==> src/rtl/wbr_input_cells.sv <==
// -----------------------------------------------------------------------------
// wbr_input_cells
// -----------------------------------------------------------------------------
// Wrapper boundary register cells for the input side of a wrapped core.
// The cells sit between the chip-level functional inputs (Din) and the core
// inputs (CoreIn). They provide:
//   - a serial scan segment from WPSI to WPSO (LSB exits first),
//   - parallel capture of Din into the shift stage,
//   - an update stage that drives the core while in INTEST,
//   - a shift-length counter whose shift_done pulse tells the wrapper
//     controller that a full WIDTH-bit segment has been shifted.
// In functional and EXTEST modes (intest_en=0) CoreIn is Din combinationally.
//
// Optional feature macro: WBR_SAFE_VALUE_EN
//   Defined     : adds parameter SAFE_VALUE; ur resets to SAFE_VALUE, and
//                 CoreIn is forced to SAFE_VALUE while hold_inputs=1 and
//                 intest_en=1 (ur stays frozen underneath).
//   Not defined : ur resets to 0; hold_inputs only freezes ur.
//
// Ports:
//   CLK            in   1      wrapper clock, rising edge
//   resetn         in   1      asynchronous active-low reset
//   WPSI           in   1      scan serial input (enters sr MSB)
//   wse_inputs     in   1      shift enable
//   capture_inputs in   1      capture Din into sr
//   update_inputs  in   1      load ur from sr
//   hold_inputs    in   1      freeze ur (blocks update_inputs)
//   intest_en      in   1      1: CoreIn from ur, 0: CoreIn = Din
//   Din            in   WIDTH  functional inputs
//   CoreIn         out  WIDTH  inputs to the wrapped core
//   WPSO           out  1      scan serial output (sr[0])
//   shift_done     out  1      one-cycle pulse after WIDTH shifts
// -----------------------------------------------------------------------------
module wbr_input_cells #(
   parameter int unsigned WIDTH = 8,
   parameter int unsigned CNT_W = $clog2(WIDTH)
`ifdef WBR_SAFE_VALUE_EN
   ,
   parameter logic [WIDTH-1:0] SAFE_VALUE = '0
`endif
) (
   input  logic             CLK,
   input  logic             resetn,
   input  logic             WPSI,
   input  logic             wse_inputs,
   input  logic             capture_inputs,
   input  logic             update_inputs,
   input  logic             hold_inputs,
   input  logic             intest_en,
   input  logic [WIDTH-1:0] Din,
   output logic [WIDTH-1:0] CoreIn,
   output logic             WPSO,
   output logic             shift_done
);

`ifdef WBR_SAFE_VALUE_EN
   localparam logic [WIDTH-1:0] UR_RESET = SAFE_VALUE;
`else
   localparam logic [WIDTH-1:0] UR_RESET = '0;
`endif

   localparam logic [CNT_W-1:0] CNT_LAST = CNT_W'(WIDTH - 1);

   logic [WIDTH-1:0] r_sr;
   logic [WIDTH-1:0] r_ur;
   logic [CNT_W-1:0] r_cnt;
   logic             r_shift_done;

   logic [WIDTH-1:0] w_sr_d;
   logic [WIDTH-1:0] w_ur_d;
   logic [CNT_W-1:0] w_cnt_d;
   logic             w_shift_done_d;

   // Shift stage: shift beats capture, otherwise hold.
   always_comb begin
      w_sr_d = r_sr;
      if (wse_inputs) begin
         w_sr_d = {WPSI, r_sr[WIDTH-1:1]};
      end else if (capture_inputs) begin
         w_sr_d = Din;
      end
   end

   // Update stage: a shift in progress or a hold suppresses the update.
   // When update and capture coincide, ur takes the pre-edge sr.
   always_comb begin
      w_ur_d = r_ur;
      if (update_inputs && !wse_inputs && !hold_inputs) begin
         w_ur_d = r_sr;
      end
   end

   // Shift counter: wraps after WIDTH shifts and flags completion for the
   // following cycle; a capture starts a fresh segment.
   always_comb begin
      w_cnt_d        = r_cnt;
      w_shift_done_d = 1'b0;
      if (wse_inputs) begin
         if (r_cnt == CNT_LAST) begin
            w_cnt_d        = '0;
            w_shift_done_d = 1'b1;
         end else begin
            w_cnt_d = r_cnt + 1'b1;
         end
      end else if (capture_inputs) begin
         w_cnt_d = '0;
      end
   end

   always_ff @(posedge CLK or negedge resetn) begin
      if (!resetn) begin
         r_sr         <= '0;
         r_ur         <= UR_RESET;
         r_cnt        <= '0;
         r_shift_done <= 1'b0;
      end else begin
         r_sr         <= w_sr_d;
         r_ur         <= w_ur_d;
         r_cnt        <= w_cnt_d;
         r_shift_done <= w_shift_done_d;
      end
   end

   // Core input mux: no register in the functional path.
   always_comb begin
`ifdef WBR_SAFE_VALUE_EN
      if (!intest_en) begin
         CoreIn = Din;
      end else if (hold_inputs) begin
         CoreIn = SAFE_VALUE;
      end else begin
         CoreIn = r_ur;
      end
`else
      CoreIn = intest_en ? r_ur : Din;
`endif
   end

   assign WPSO       = r_sr[0];
   assign shift_done = r_shift_done;

endmodule

==> config.mk <==
export PLATFORM = asap7
export DESIGN_NAME = wbr_input_cells
export DESIGN_NICKNAME = d
export VERILOG_FILES = /design/src/rtl/wbr_input_cells.sv
export SDC_FILE = /design/constraint.sdc
export NUM_CORES = 1
export LEC_CHECK = 0
export ABC_CLOCK_PERIOD_IN_PS = 316
export BUFFER_PORTS_ARGS = -buffer_cell BUFx2_ASAP7_75t_R
export CAP_MARGIN = 20
export CORE_MARGIN = 1.5
export CORE_UTILIZATION = 54
export CORNER = WC
export CTS_CLUSTER_SIZE = 30
export DETAILED_ROUTE_END_ITERATION = 8
export PLACE_DENSITY = 0.84
export SYNTH_ARGS = -nofsm -noshare
export SYNTH_HDL_FRONTEND = slang
export SYNTH_SLANG_ARGS = --single-unit
==> constraint.sdc <==
# times in ps, capacitances in fF
create_clock -name CLK -period 316 [get_ports CLK]
set_clock_uncertainty 10 [all_clocks]
set_input_delay 63.2 -clock CLK [delete_from_list [all_inputs] [get_ports CLK]]
set_output_delay 63.2 -clock CLK [all_outputs]
set_load 5 [all_outputs]
After elaboration in Yosys (flattened, before gate mapping):

Index checks and enable logic that the tools add are counted.

* word-level logic and storage cells: 19
* flip-flop bits (word level): 20
* output and inout bits: 10
* bits of input ports: 16

* eq/ne operators: 1
* reductions and logical operators: 5
* muxes and demuxes: 8
* add/sub/neg operators: 1

Operators with widths (count)
* 8-bit 2-to-1 mux: 3
* 3-bit 2-to-1 mux: 3
* 3-bit by 1-bit adder with 3-bit output (second input constant): 1
* 3-bit equality test (second input constant): 1
* 1-bit logical AND: 2
* 1-bit zero test: 2
* 1-bit 2-to-1 mux: 2
* 2-bit nonzero test: 1

Longest topological paths before layout:

Gate-level depths: netlist of run 1.

* word-level depth: 3
* gate-level depth with buffers: 5
* mapped depth without buffers: 3

Worst setup path after synthesis of run 1:

Ideal clock, no wire load.

* kind: in2out
* start: input intest_en
* end: output CoreIn[4]
* data required time: 242.8 ps
* path buffers: 1
* cell stages on the path: 4
* data arrival time: 196.9 ps
* setup slack: 45.9 ps
* cell sequence: INVx2 BUFx3 NAND2x1 OAI21x1

* longest elaborated chain between the ends: 1

RTL lines
* from (decl): line 49 `input logic intest_en,`
* 8-bit 2-to-1 mux: line 135 `CoreIn = intest_en ? r_ur : Din;`
* to (decl): line 51 `output logic [WIDTH-1:0] CoreIn,`

No other way between the ends.

Final worst setup path of run 1:

* start: register r_ur[0]
* end: output CoreIn[0]

* longest elaborated chain between the ends: 1

RTL lines
* from (decl): line 65 `logic [WIDTH-1:0] r_ur;`
* from (signal assigned): line 118 `r_ur <= w_ur_d;`
* 8-bit 2-to-1 mux: line 135

No other way between the ends.

==> impl_metrics.env, run 1 <==
export IMPL_finalMaxSlewViolations=0
export IMPL_final_hold_violation_count=0
export IMPL_drtAntennaViolNets=0
export IMPL_netlist_area_um2=16.49
export IMPL_ys_warn_count=1
export IMPL_grt_pass1_vias=1159
export IMPL_worst_path_max_fanout=2
export IMPL_htree_levels=1
export IMPL_rsz0062_at_grt="true"
export IMPL_cts_buffer_depth=2
export IMPL_boundaryPins=26
export IMPL_die_y_um=8.526
export IMPL_holdPathStages=2
export IMPL_core_area_um2=29.74
export IMPL_crit_buf_inv=1
export IMPL_multi_input_area_um2=7.334
export IMPL_synth_seq_cells=20
export IMPL_drcViolationCount=0
export IMPL_die_area_um2=72.69
export IMPL_io_buffers=25
export IMPL_grt_max_degree=21
export IMPL_drt_iter0_markers=46
export IMPL_cts_tree="built"
export IMPL_relSlewSlack=0.5796
export IMPL_syn_area_per_cell_um2=0.1527
export IMPL_first_pass_iters=3
export IMPL_fillers=162
export IMPL_p_leak_nw=173.5
export IMPL_finalPower_mw=0.1490
export IMPL_syn_inst=108
export IMPL_crit_chain="OAI21x1 > BUFx3"
export IMPL_grt_overflow=0
export IMPL_worst_slew_pin_slew_ps=134.5
export IMPL_synthAdderAreaFrac=0
export IMPL_clock_root_buffer="BUFx2"
export IMPL_setup_ws_ps=2.818
export IMPL_worst_setup_path_start_kind="flop"
export IMPL_worst_path_stages=2
export IMPL_synth_comb_area_leader="compound AO/OA/AOI/OAI gates"
export IMPL_ir_drop_uv=4033
export IMPL_period_share=0.9911
export IMPL_syn2layout_area_growth_pct=24.93
export IMPL_seq_area_um2=7.582
export IMPL_ys_types=21
export IMPL_hold_path_class="primary input to flop"
export IMPL_vias_per_cell=5.896
export IMPL_grt_pass1_wl_um=515
export IMPL_ys_seq_area_frac=0.4598
export IMPL_worstSetupPathType="flop to output port"
export IMPL_synth_simple_area_share=0.2034
export IMPL_pre_cts_ws_ps=-5.259
export IMPL_path_clk_slew_ps=50
export IMPL_dp_final_hpwl_um=242.1
export IMPL_grt_usage=0.05622
export IMPL_nets=180
export IMPL_rows=20
export IMPL_initial_core_util=0.5544
export IMPL_wire_per_inst_um=1.540
export IMPL_timing_critical_path_slowest_cell_delay_ps=107
export IMPL_setup_viol=0
export IMPL_cp_slowest_cell="DFFASRHQNx1"
export IMPL_crit_required_ps=243
export IMPL_fmax_mhz=3193
export IMPL_die_w_um=8.526
export IMPL_outcome="complete, no violations"
export IMPL_end_kind="output port"
export IMPL_numCtsBuffers=3
export IMPL_clkLatencyLatePin_ps=67
export IMPL_fin_util=0.6926
export IMPL_crit_arrival_ps=240
export IMPL_synth_compound_area_frac=0.2414
export IMPL_drive_gt1_frac=0.3519
export IMPL_wl_um=311
export IMPL_cap_viol_max_count=0
export IMPL_p_per_area_nw_per_um2=7231
export IMPL_cts_sink_count=20
export IMPL_antenna_cells=0
export IMPL_final_min_clock_period_ps=313.2
export IMPL_place_congestion=0.4943
export IMPL_via_count=1191
export IMPL_critical_path_top_delay_family="flip-flops"
export IMPL_synth_xor_area_frac=0
export IMPL_worstRegToRegCells=3
timing repair:
action	4_1_cts	5_1_grt
cloned	0	0
hold endpoints to repair	20	0
hold buffers	1	0
setup endpoints to repair	9	8
setup buffers	9	1
gates resized for setup	8	1
pin swaps	0	7
per-layer routing:
metal,wire [um],up-vias,track usage,part of all wire
M7,0,-,0,0
M5,23,0,0.02549,0.074
M6,0,0,0,0
M1,-,457,-,-
M4,39,21,0.01748,0.13
M2,96,633,0.1183,0.31
M3,151,80,0.1138,0.49
state kept, by name (all words and copies together) (netlist names):
register,count
r_sr,8
r_cnt,3
r_ur,8
shift_done,1
through the flow:
step                      hold WS [ps]  instances  instance area, um^2  setup TNS (ps)
after floorplan                  24.95        127                17.32               0
after global placement           77.31        188                19.45               0
after detailed placement         79.39        188                19.45          -19.22
after CTS                        10.85        201                20.51          -7.596
after global routing             6.011        202                20.60          -41.96
final                            10.92        202                20.60               0
final timing paths:
path / startpoint / to / slack [ps]
hold / removal: WPSI / r_sr[7] / 11
hold reg to reg: r_sr[2] / r_sr[1] / 76
min in group asynchronous: resetn / r_ur[0] / 17
setup / recovery: r_ur[0] / CoreIn[0] / 3
setup reg to reg: r_cnt[0] / r_cnt[1] / 51
max in group asynchronous: resetn / r_sr[2] / 241
cells in the mapped netlist:
library cell,instances,area share
DFFASRHQNx1,20,0.46
NAND2x1,15,0.080
AOI21x1,14,0.099
OAI21x1,9,0.064
AND4x1,8,0.050
INVx1,7,0.019
OA211x2,6,0.042
NOR2x1,4,0.021
AND2x2,3,0.016
AO21x1,3,0.016
BUFx3,3,0.016
OR3x1,3,0.016
AND3x1,2,0.011
BUFx12f,2,0.032
BUFx6f,2,0.018
OR2x2,2,0.011
AO31x2,1,0.014
INVx2,1,0.0035
INVx4,1,0.0053
OA21x2,1,0.0062
TIEHIx1,1,0.0027
final cells by class:
cell class | instances | share of cell area
sequential | 20 | 0.3680
multi-input combinational | 71 | 0.3560
timing repair buffer | 39 | 0.1437
tap | 40 | 0.05662
tie | 20 | 0.04246
inverter | 9 | 0.02265
clock buffer | 3 | 0.01062
report_power, final:
group          switching [mW]  internal [mW]
Sequential            0.00896         0.0641
Clock                  0.0167        0.00771
Combinational          0.0270         0.0243
Total                  0.0527         0.0961
placed cells by master (no fill, tap or decap), types with 4 or more instances in the layout:
master        n
BUFx3         8
NOR2x1        4
INVx1         7
BUFx2        34
OA211x2       6
AOI21x1      14
AND4x1        8
OAI21x1       9
NAND2x1      15
TIEHIx1      20
DFFASRHQNx1  20
cells by family after synthesis:
kind of cell / Yosys count
buffers and inverters: 16
other: 1
AO/OA/AOI/OAI: 34
AND/OR/NAND/NOR: 37
flip-flops: 20
No activity file was read; power rests on OpenSTA's default activity.
==> inputs of run 2 (changes only) <==
--- a/config.mk
+++ b/config.mk
@@ -5,15 +5,17 @@
 export SDC_FILE = /design/constraint.sdc
 export NUM_CORES = 1
 export LEC_CHECK = 0
+export ABC_AREA = 1
 export ABC_CLOCK_PERIOD_IN_PS = 316
 export BUFFER_PORTS_ARGS = -buffer_cell BUFx2_ASAP7_75t_R
 export CAP_MARGIN = 20
 export CORE_MARGIN = 1.5
-export CORE_UTILIZATION = 54
+export CORE_UTILIZATION = 55
 export CORNER = WC
 export CTS_CLUSTER_SIZE = 30
 export DETAILED_ROUTE_END_ITERATION = 8
 export PLACE_DENSITY = 0.84
+export SLEW_MARGIN = 20
 export SYNTH_ARGS = -nofsm -noshare
 export SYNTH_HDL_FRONTEND = slang
 export SYNTH_SLANG_ARGS = --single-unit
==> run 2 against run 1 <==
Effect of this change:
- the run now ends with setup timing unresolved
- largest power group unchanged
- maximum frequency decreased by 9.3%
- highest routed layer unchanged
- final area increased by 10%
- clock-buffer cell count increased by 1
==> impl_metrics.env, run 2 <==
export IMPL_seq_area_um2=7.582
export IMPL_ys_seq_area_frac=0.4259
export IMPL_regToRegSetupSlack_ps=37
export IMPL_numCtsBuffers=3
export IMPL_wl_um=307
export IMPL_cap_viol_max_count=0
export IMPL_ys_types=17
export IMPL_worstSetupPathType="flop to output port"
export IMPL_p_per_area_nw_per_um2=7339
export IMPL_synth_comb_area_leader="simple AND/OR/NAND/NOR gates"
export IMPL_placed_cells=208
export IMPL_holdPathStages=3
export IMPL_core_area_um2=30.62
export IMPL_boundaryPins=26
export IMPL_setup_ws_ps=-29.35
export IMPL_final_min_clock_period_ps=345.4
export IMPL_dp_final_hpwl_um=240.6
export IMPL_worst_path_max_fanout=2
export IMPL_initial_core_util=0.5814
export IMPL_synth_seq_cells=20
export IMPL_multi_input_area_um2=8.558
export IMPL_netlist_area_um2=17.80
export IMPL_cts_tree="built"
export IMPL_htree_levels=1
export IMPL_via_count=1211
export IMPL_clock_root_buffer="BUFx2"
export IMPL_period_share=1.093
export IMPL_layout_commonest_cell="NAND2x1"
export IMPL_place_congestion=0.4741
export IMPL_synth_simple_area_share=0.2965
export IMPL_p_sw_frac=0.3727
export IMPL_dpl_instance_area_um2=21.08
export IMPL_violations="setup timing"
export IMPL_worst_setup_path_start_kind="flop"
export IMPL_synthFlopType="DFFASRHQNx1"
export IMPL_grt_overflow=0
export IMPL_synthAdderAreaFrac=0
export IMPL_grt_pass1_vias=1156
export IMPL_p_int_mw=0.1044
export IMPL_rsz0062_at_grt="true"
export IMPL_rows=20
export IMPL_outcome="complete, but fails checks"
export IMPL_syn_inst=126
export IMPL_vias_per_cell=5.480
export IMPL_synth_xor_area_frac=0
export IMPL_die_y_um=8.689
export IMPL_cts_buffer_depth=2
export IMPL_design_area_um2=22.73
export IMPL_p_leak_nw=191.7
export IMPL_ys_top_cells_by_count="34 x NAND2x1, 21 x INVx1, 20 x DFFASRHQNx1"
export IMPL_final_cells=221
export IMPL_fillers=159
export IMPL_synth_compound_area_frac=0.1843
export IMPL_synth_top_cell_area_share=0.4259
export IMPL_relSlewSlack=0.5717
export IMPL_drcViolationCount=0
export IMPL_path_clk_slew_ps=52
export IMPL_end_kind="output port"
export IMPL_nets=198
export IMPL_syn_area_per_cell_um2=0.1413
export IMPL_grt_pass1_wl_um=523
export IMPL_crit_required_ps=243
export IMPL_wire_per_inst_um=1.389
export IMPL_ys_warn_count=1
export IMPL_hold_path_class="primary input to flop"
export IMPL_synth_most_common_cell="NAND2x1"
export IMPL_die_w_um=8.689
export IMPL_reg2reg_to="r_cnt[1]"
export IMPL_drtAntennaViolNets=0
export IMPL_clkLatencyLatePin_ps=68
export IMPL_worstRegToRegCells=3
export IMPL_die_area_um2=75.50
export IMPL_ir_drop_uv=4781
export IMPL_p_comb_frac=0.382
export IMPL_crit_arrival_ps=272
export IMPL_p_seq_frac=0.418
export IMPL_async_flop_share=1.000
export IMPL_r2r_start="r_cnt[0]"
export IMPL_grt_max_degree=21
export IMPL_syn2layout_area_growth_pct=27.68
export IMPL_setup_viol=8
export IMPL_power_switching_mw=0.06217
export IMPL_holdPathEnd="r_sr[7]"
export IMPL_antenna_cells=0
export IMPL_top_regs="r_sr: 8 flops, r_ur: 8 flops, r_cnt: 3 flops"
export IMPL_synth_top_cell_by_area="DFFASRHQNx1"
export IMPL_io_buffers=25
export IMPL_finalMaxSlewViolations=0
export IMPL_min_from="Din[7]"
export IMPL_p_clk_frac=0.200
export IMPL_synthTopCellsByArea="DFFASRHQNx1 43%, NAND2x1 17%, OAI21x1 12%, NAND3x1 6.3%, INVx1 5.2%"
export IMPL_first_pass_iters=2
export IMPL_grt_usage=0.05241
export IMPL_final_hold_violation_count=0
export IMPL_drive_gt1_frac=0.3039
export IMPL_worst_slew_pin_slew_ps=137.1
export IMPL_cts_sink_count=20
export IMPL_drt_iter0_markers=28
export IMPL_fmax_mhz=2896
export IMPL_layout_common_cells="34 x NAND2x1, 29 x BUFx2, 21 x INVx1"
[run 2: cell families after synthesis]
family                 count (synthesis)
and+or+nand+nor                       51
AOI/OAI and AO/OA                     29
buffers and inverters                 25
DFF                                   20
other                                  1
[run 2: layout make-up]
cell class	instances	area share
Clock buffer	4	0.01732
Inverter	21	0.04041
Multi-Input combinational cell	80	0.3765
Sequential cell	20	0.3335
Tap cell	40	0.05131
Tie cell	20	0.03849
Timing Repair Buffer	36	0.1424
[run 2: timing repair]
item	CTS	global route
cloned	0	0
endpoints found under the hold margin	20	0
pin swaps	8	0
setup buffers	7	1
hold buffers	1	0
endpoints found under the setup margin	9	9
gates resized for setup	25	0
[run 2: worst max-delay path by stage]
stage,to,depth (start not counted),from
after floorplan,CoreIn[4],4,intest_en
after global placement,CoreIn[4],4,intest_en
after detailed placement,CoreIn[5],4,intest_en
after CTS,CoreIn[5],3,r_ur[5]
after global routing,CoreIn[5],3,r_ur[5]
final,CoreIn[5],3,r_ur[5]
[run 2: power by group through the flow]
stage / Clock (mW) / Sequential, mW / Combinational (mW)
6_report: 0.0334 / 0.0697 / 0.0637
5_1_grt: 0.0359 / 0.0706 / 0.0670
4_1_cts: 0.0338 / 0.0698 / 0.0635
3_5_place_dp: 0 / 0.0714 / 0.0546
3_3_place_gp: 0 / 0.0708 / 0.0536
2_1_floorplan: 0 / 0.0701 / 0.0447
[run 2: critical path: stages (launching register included)]
cell and delay (ps):
DFFASRHQNx1 109, NAND2x1 25, OA21x2 40, BUFx6f 30
[run 2: routing by layer]
layer / up-vias / track usage / part of all wire / routed length (um)
M7: - / 0 / 0 / 0
M6: 0 / 0 / 0 / 0
M5: 0 / 0.02219 / 0.049 / 15
M4: 16 / 0.01545 / 0.094 / 29
M3: 72 / 0.1073 / 0.50 / 152
M2: 643 / 0.1106 / 0.36 / 110
M1: 480 / - / - / -
[run 2: per-stage QoR]
step,TNS [ps],hold slack (ps),utilization,total power [mW],setup slack [ps]
2_1_floorplan,0,24.95,-,0.1147,36.23
3_3_place_gp,0,70.02,0.6886,0.1244,15.69
3_5_place_dp,0,71.76,0.6886,0.1260,11.36
4_1_cts,-209.8,4.579,0.7400,0.1671,-29.98
5_1_grt,-290.5,2.620,0.7424,0.1735,-39.36
6_report,-199.2,5.557,0.7424,0.1668,-29.35
==> inputs of run 3 (changes only) <==
--- a/config.mk
+++ b/config.mk
@@ -7,7 +7,7 @@
 export LEC_CHECK = 0
 export ABC_AREA = 1
 export ABC_CLOCK_PERIOD_IN_PS = 316
-export BUFFER_PORTS_ARGS = -buffer_cell BUFx2_ASAP7_75t_R
+export BUFFER_PORTS_ARGS = -buffer_cell BUFx3_ASAP7_75t_R
 export CAP_MARGIN = 20
 export CORE_MARGIN = 1.5
 export CORE_UTILIZATION = 55
==> run 3 against run 2 <==
Effect of this change:
- the run still ends with setup timing unresolved
- first-iteration DRC count is 32% lower
- sequential share of layout area is 0.55 points lower
- sequential power hardly changed
- setup slack better by 5.6 ps
- die area stayed put
- hold slack worse by 3.3 ps
- critical path type unchanged
- critical endpoint is now CoreIn[7]
==> impl_metrics.env, run 3 (synthesized netlist as in run 2, its figures left out) <==
export IMPL_outcome="complete, but fails checks"
export IMPL_violations="setup timing"
export IMPL_dp_final_hpwl_um=248.1
export IMPL_cap_viol_max_count=0
export IMPL_worst_setup_path_start_kind="flop"
export IMPL_p_sw_frac=0.3704
export IMPL_p_comb_frac=0.391
export IMPL_layout_commonest_cell="NAND2x1"
export IMPL_initial_core_util=0.5814
export IMPL_vias_per_cell=5.466
export IMPL_p_clk_frac=0.198
export IMPL_drtAntennaViolNets=0
export IMPL_worst_path_max_fanout=2
export IMPL_cts_buffer_depth=2
export IMPL_place_congestion=0.4623
export IMPL_placed_cells=208
export IMPL_wire_per_inst_um=1.435
export IMPL_p_per_area_nw_per_um2=7315
export IMPL_htree_levels=1
export IMPL_fmax_mhz=2944
export IMPL_io_buffers=25
export IMPL_clkLatencyLatePin_ps=68
export IMPL_syn2layout_area_growth_pct=29.81
export IMPL_reg2reg_to="r_cnt[1]"
export IMPL_numCtsBuffers=3
export IMPL_power_switching_mw=0.06261
export IMPL_setup_ws_ps=-23.71
export IMPL_r2r_start="r_cnt[0]"
export IMPL_worst_slew_pin_slew_ps=138.1
export IMPL_dpl_instance_area_um2=21.45
export IMPL_cts_sink_count=20
export IMPL_finalMaxSlewViolations=0
export IMPL_boundaryPins=26
export IMPL_grt_m2_usage=0.1141
export IMPL_worstRegToRegCells=3
export IMPL_die_w_um=8.689
export IMPL_cts_tree="built"
export IMPL_grtUsagem3=0.1195
export IMPL_nets=200
export IMPL_grt_usage=0.05529
export IMPL_drive_gt1_frac=0.3115
export IMPL_die_y_um=8.689
export IMPL_grt_overflow=0
export IMPL_first_pass_iters=2
export IMPL_wl_um=320
export IMPL_end_kind="output port"
export IMPL_final_min_clock_period_ps=339.7
export IMPL_design_area_um2=23.11
export IMPL_crit_arrival_ps=267
export IMPL_final_hold_violation_count=0
export IMPL_drt_iter0_markers=19
export IMPL_final_cells=223
export IMPL_clock_root_buffer="BUFx2"
export IMPL_hold_ws_ps=2.287
export IMPL_crit_required_ps=243
export IMPL_worstSetupPathType="flop to output port"
export IMPL_core_area_um2=30.62
export IMPL_period_share=1.075
export IMPL_die_area_um2=75.50
export IMPL_setup_viol=8
export IMPL_fin_util=0.7548
export IMPL_p_seq_frac=0.411
export IMPL_grt_pass1_vias=1221
export IMPL_layout_common_cells="34 x NAND2x1, 21 x INVx1, 20 x DFFASRHQNx1, 20 x TIEHIx1"
export IMPL_drcViolationCount=0
export IMPL_relSlewSlack=0.5685
export IMPL_routed_wl_m4_um=29
export IMPL_via_count=1219
export IMPL_m2Wirelength_um=114
export IMPL_antenna_cells=0
export IMPL_rsz0062_at_grt="true"
export IMPL_grt_max_degree=21
export IMPL_path_clk_slew_ps=53
export IMPL_hold_path_class="primary input to async pin"
export IMPL_ir_drop_uv=4790
export IMPL_p_leak_nw=201.7
export IMPL_top_regs="r_sr: 8 flops, r_ur: 8 flops, r_cnt: 3 flops"
export IMPL_grt_pass1_wl_um=556
export IMPL_use_m4=0.01971
export IMPL_busiest_layer="M3"
export IMPL_regToRegSetupSlack_ps=39
export IMPL_p_int_mw=0.1062
export IMPL_fin_setup_tns_ps=-173.5
export IMPL_m3_length_um=168
export IMPL_rows=20
## run 3: cell types whose count changed in the layout (fill, tap and decap cells not counted)
cell,change
BUFx3,+16
BUFx2,-14
## run 3: cell type report
type                       instances  area, um^2
timing repair buffer              38       3.616
sequential                        20       7.582
multi-input combinational         80       8.558
tie                               20      0.8748
tap                               40       1.166
inverter                          21      0.9185
fill                             155       7.509
clock buffer                       4      0.3937
## run 3: repair_timing
action	4_1_cts	5_1_grt
pin swaps	8	0
hold endpoints to repair	20	0
hold buffers	1	0
resized for setup	16	0
endpoints found under the setup margin	9	9
setup buffers	9	1
## run 3: critical path, cell delays in order (launching register included)
cell	delay, ps
DFFASRHQNx1	108
NAND2x1	24
OA21x2	37
BUFx6f	29
## run 3: routing by layer
layer | up-vias | part of all wire
M1 | 484 | -
M2 | 654 | 0.36
M3 | 65 | 0.53
M4 | 16 | 0.091
M5 | 0 | 0.025
M6 | 0 | 0
M7 | - | 0
## run 3: how the worst max path moves through the flow
| stage | to | startpoint | slack, ps |
|---|---|---|---|
| 6_report | CoreIn[7] | r_ur[7] | -24 |
| 5_1_grt | CoreIn[3] | r_ur[3] | -35 |
| 4_1_cts | CoreIn[4] | r_ur[4] | -24 |
| 3_5_place_dp | r_sr[7] | wse_inputs | 31 |
| 3_3_place_gp | r_sr[7] | wse_inputs | 38 |
| 2_1_floorplan | CoreIn[4] | intest_en | 36 |
## run 3: power groups by stage
stage                     sequential [mW]  combinational (mW)  clock [mW]
after global placement             0.0708              0.0562           0
after detailed placement           0.0713              0.0571           0
final                              0.0695              0.0662      0.0334
after floorplan                    0.0701              0.0447           0
after CTS                          0.0695              0.0659      0.0338
after global routing               0.0703              0.0697      0.0357
## run 3: stage by stage
step | worst slack [ps] | power, mW
2_1_floorplan | 36.23 | 0.1147
3_3_place_gp | 37.61 | 0.1270
3_5_place_dp | 31.18 | 0.1284
4_1_cts | -23.60 | 0.1693
5_1_grt | -34.94 | 0.1757
6_report | -23.71 | 0.1690
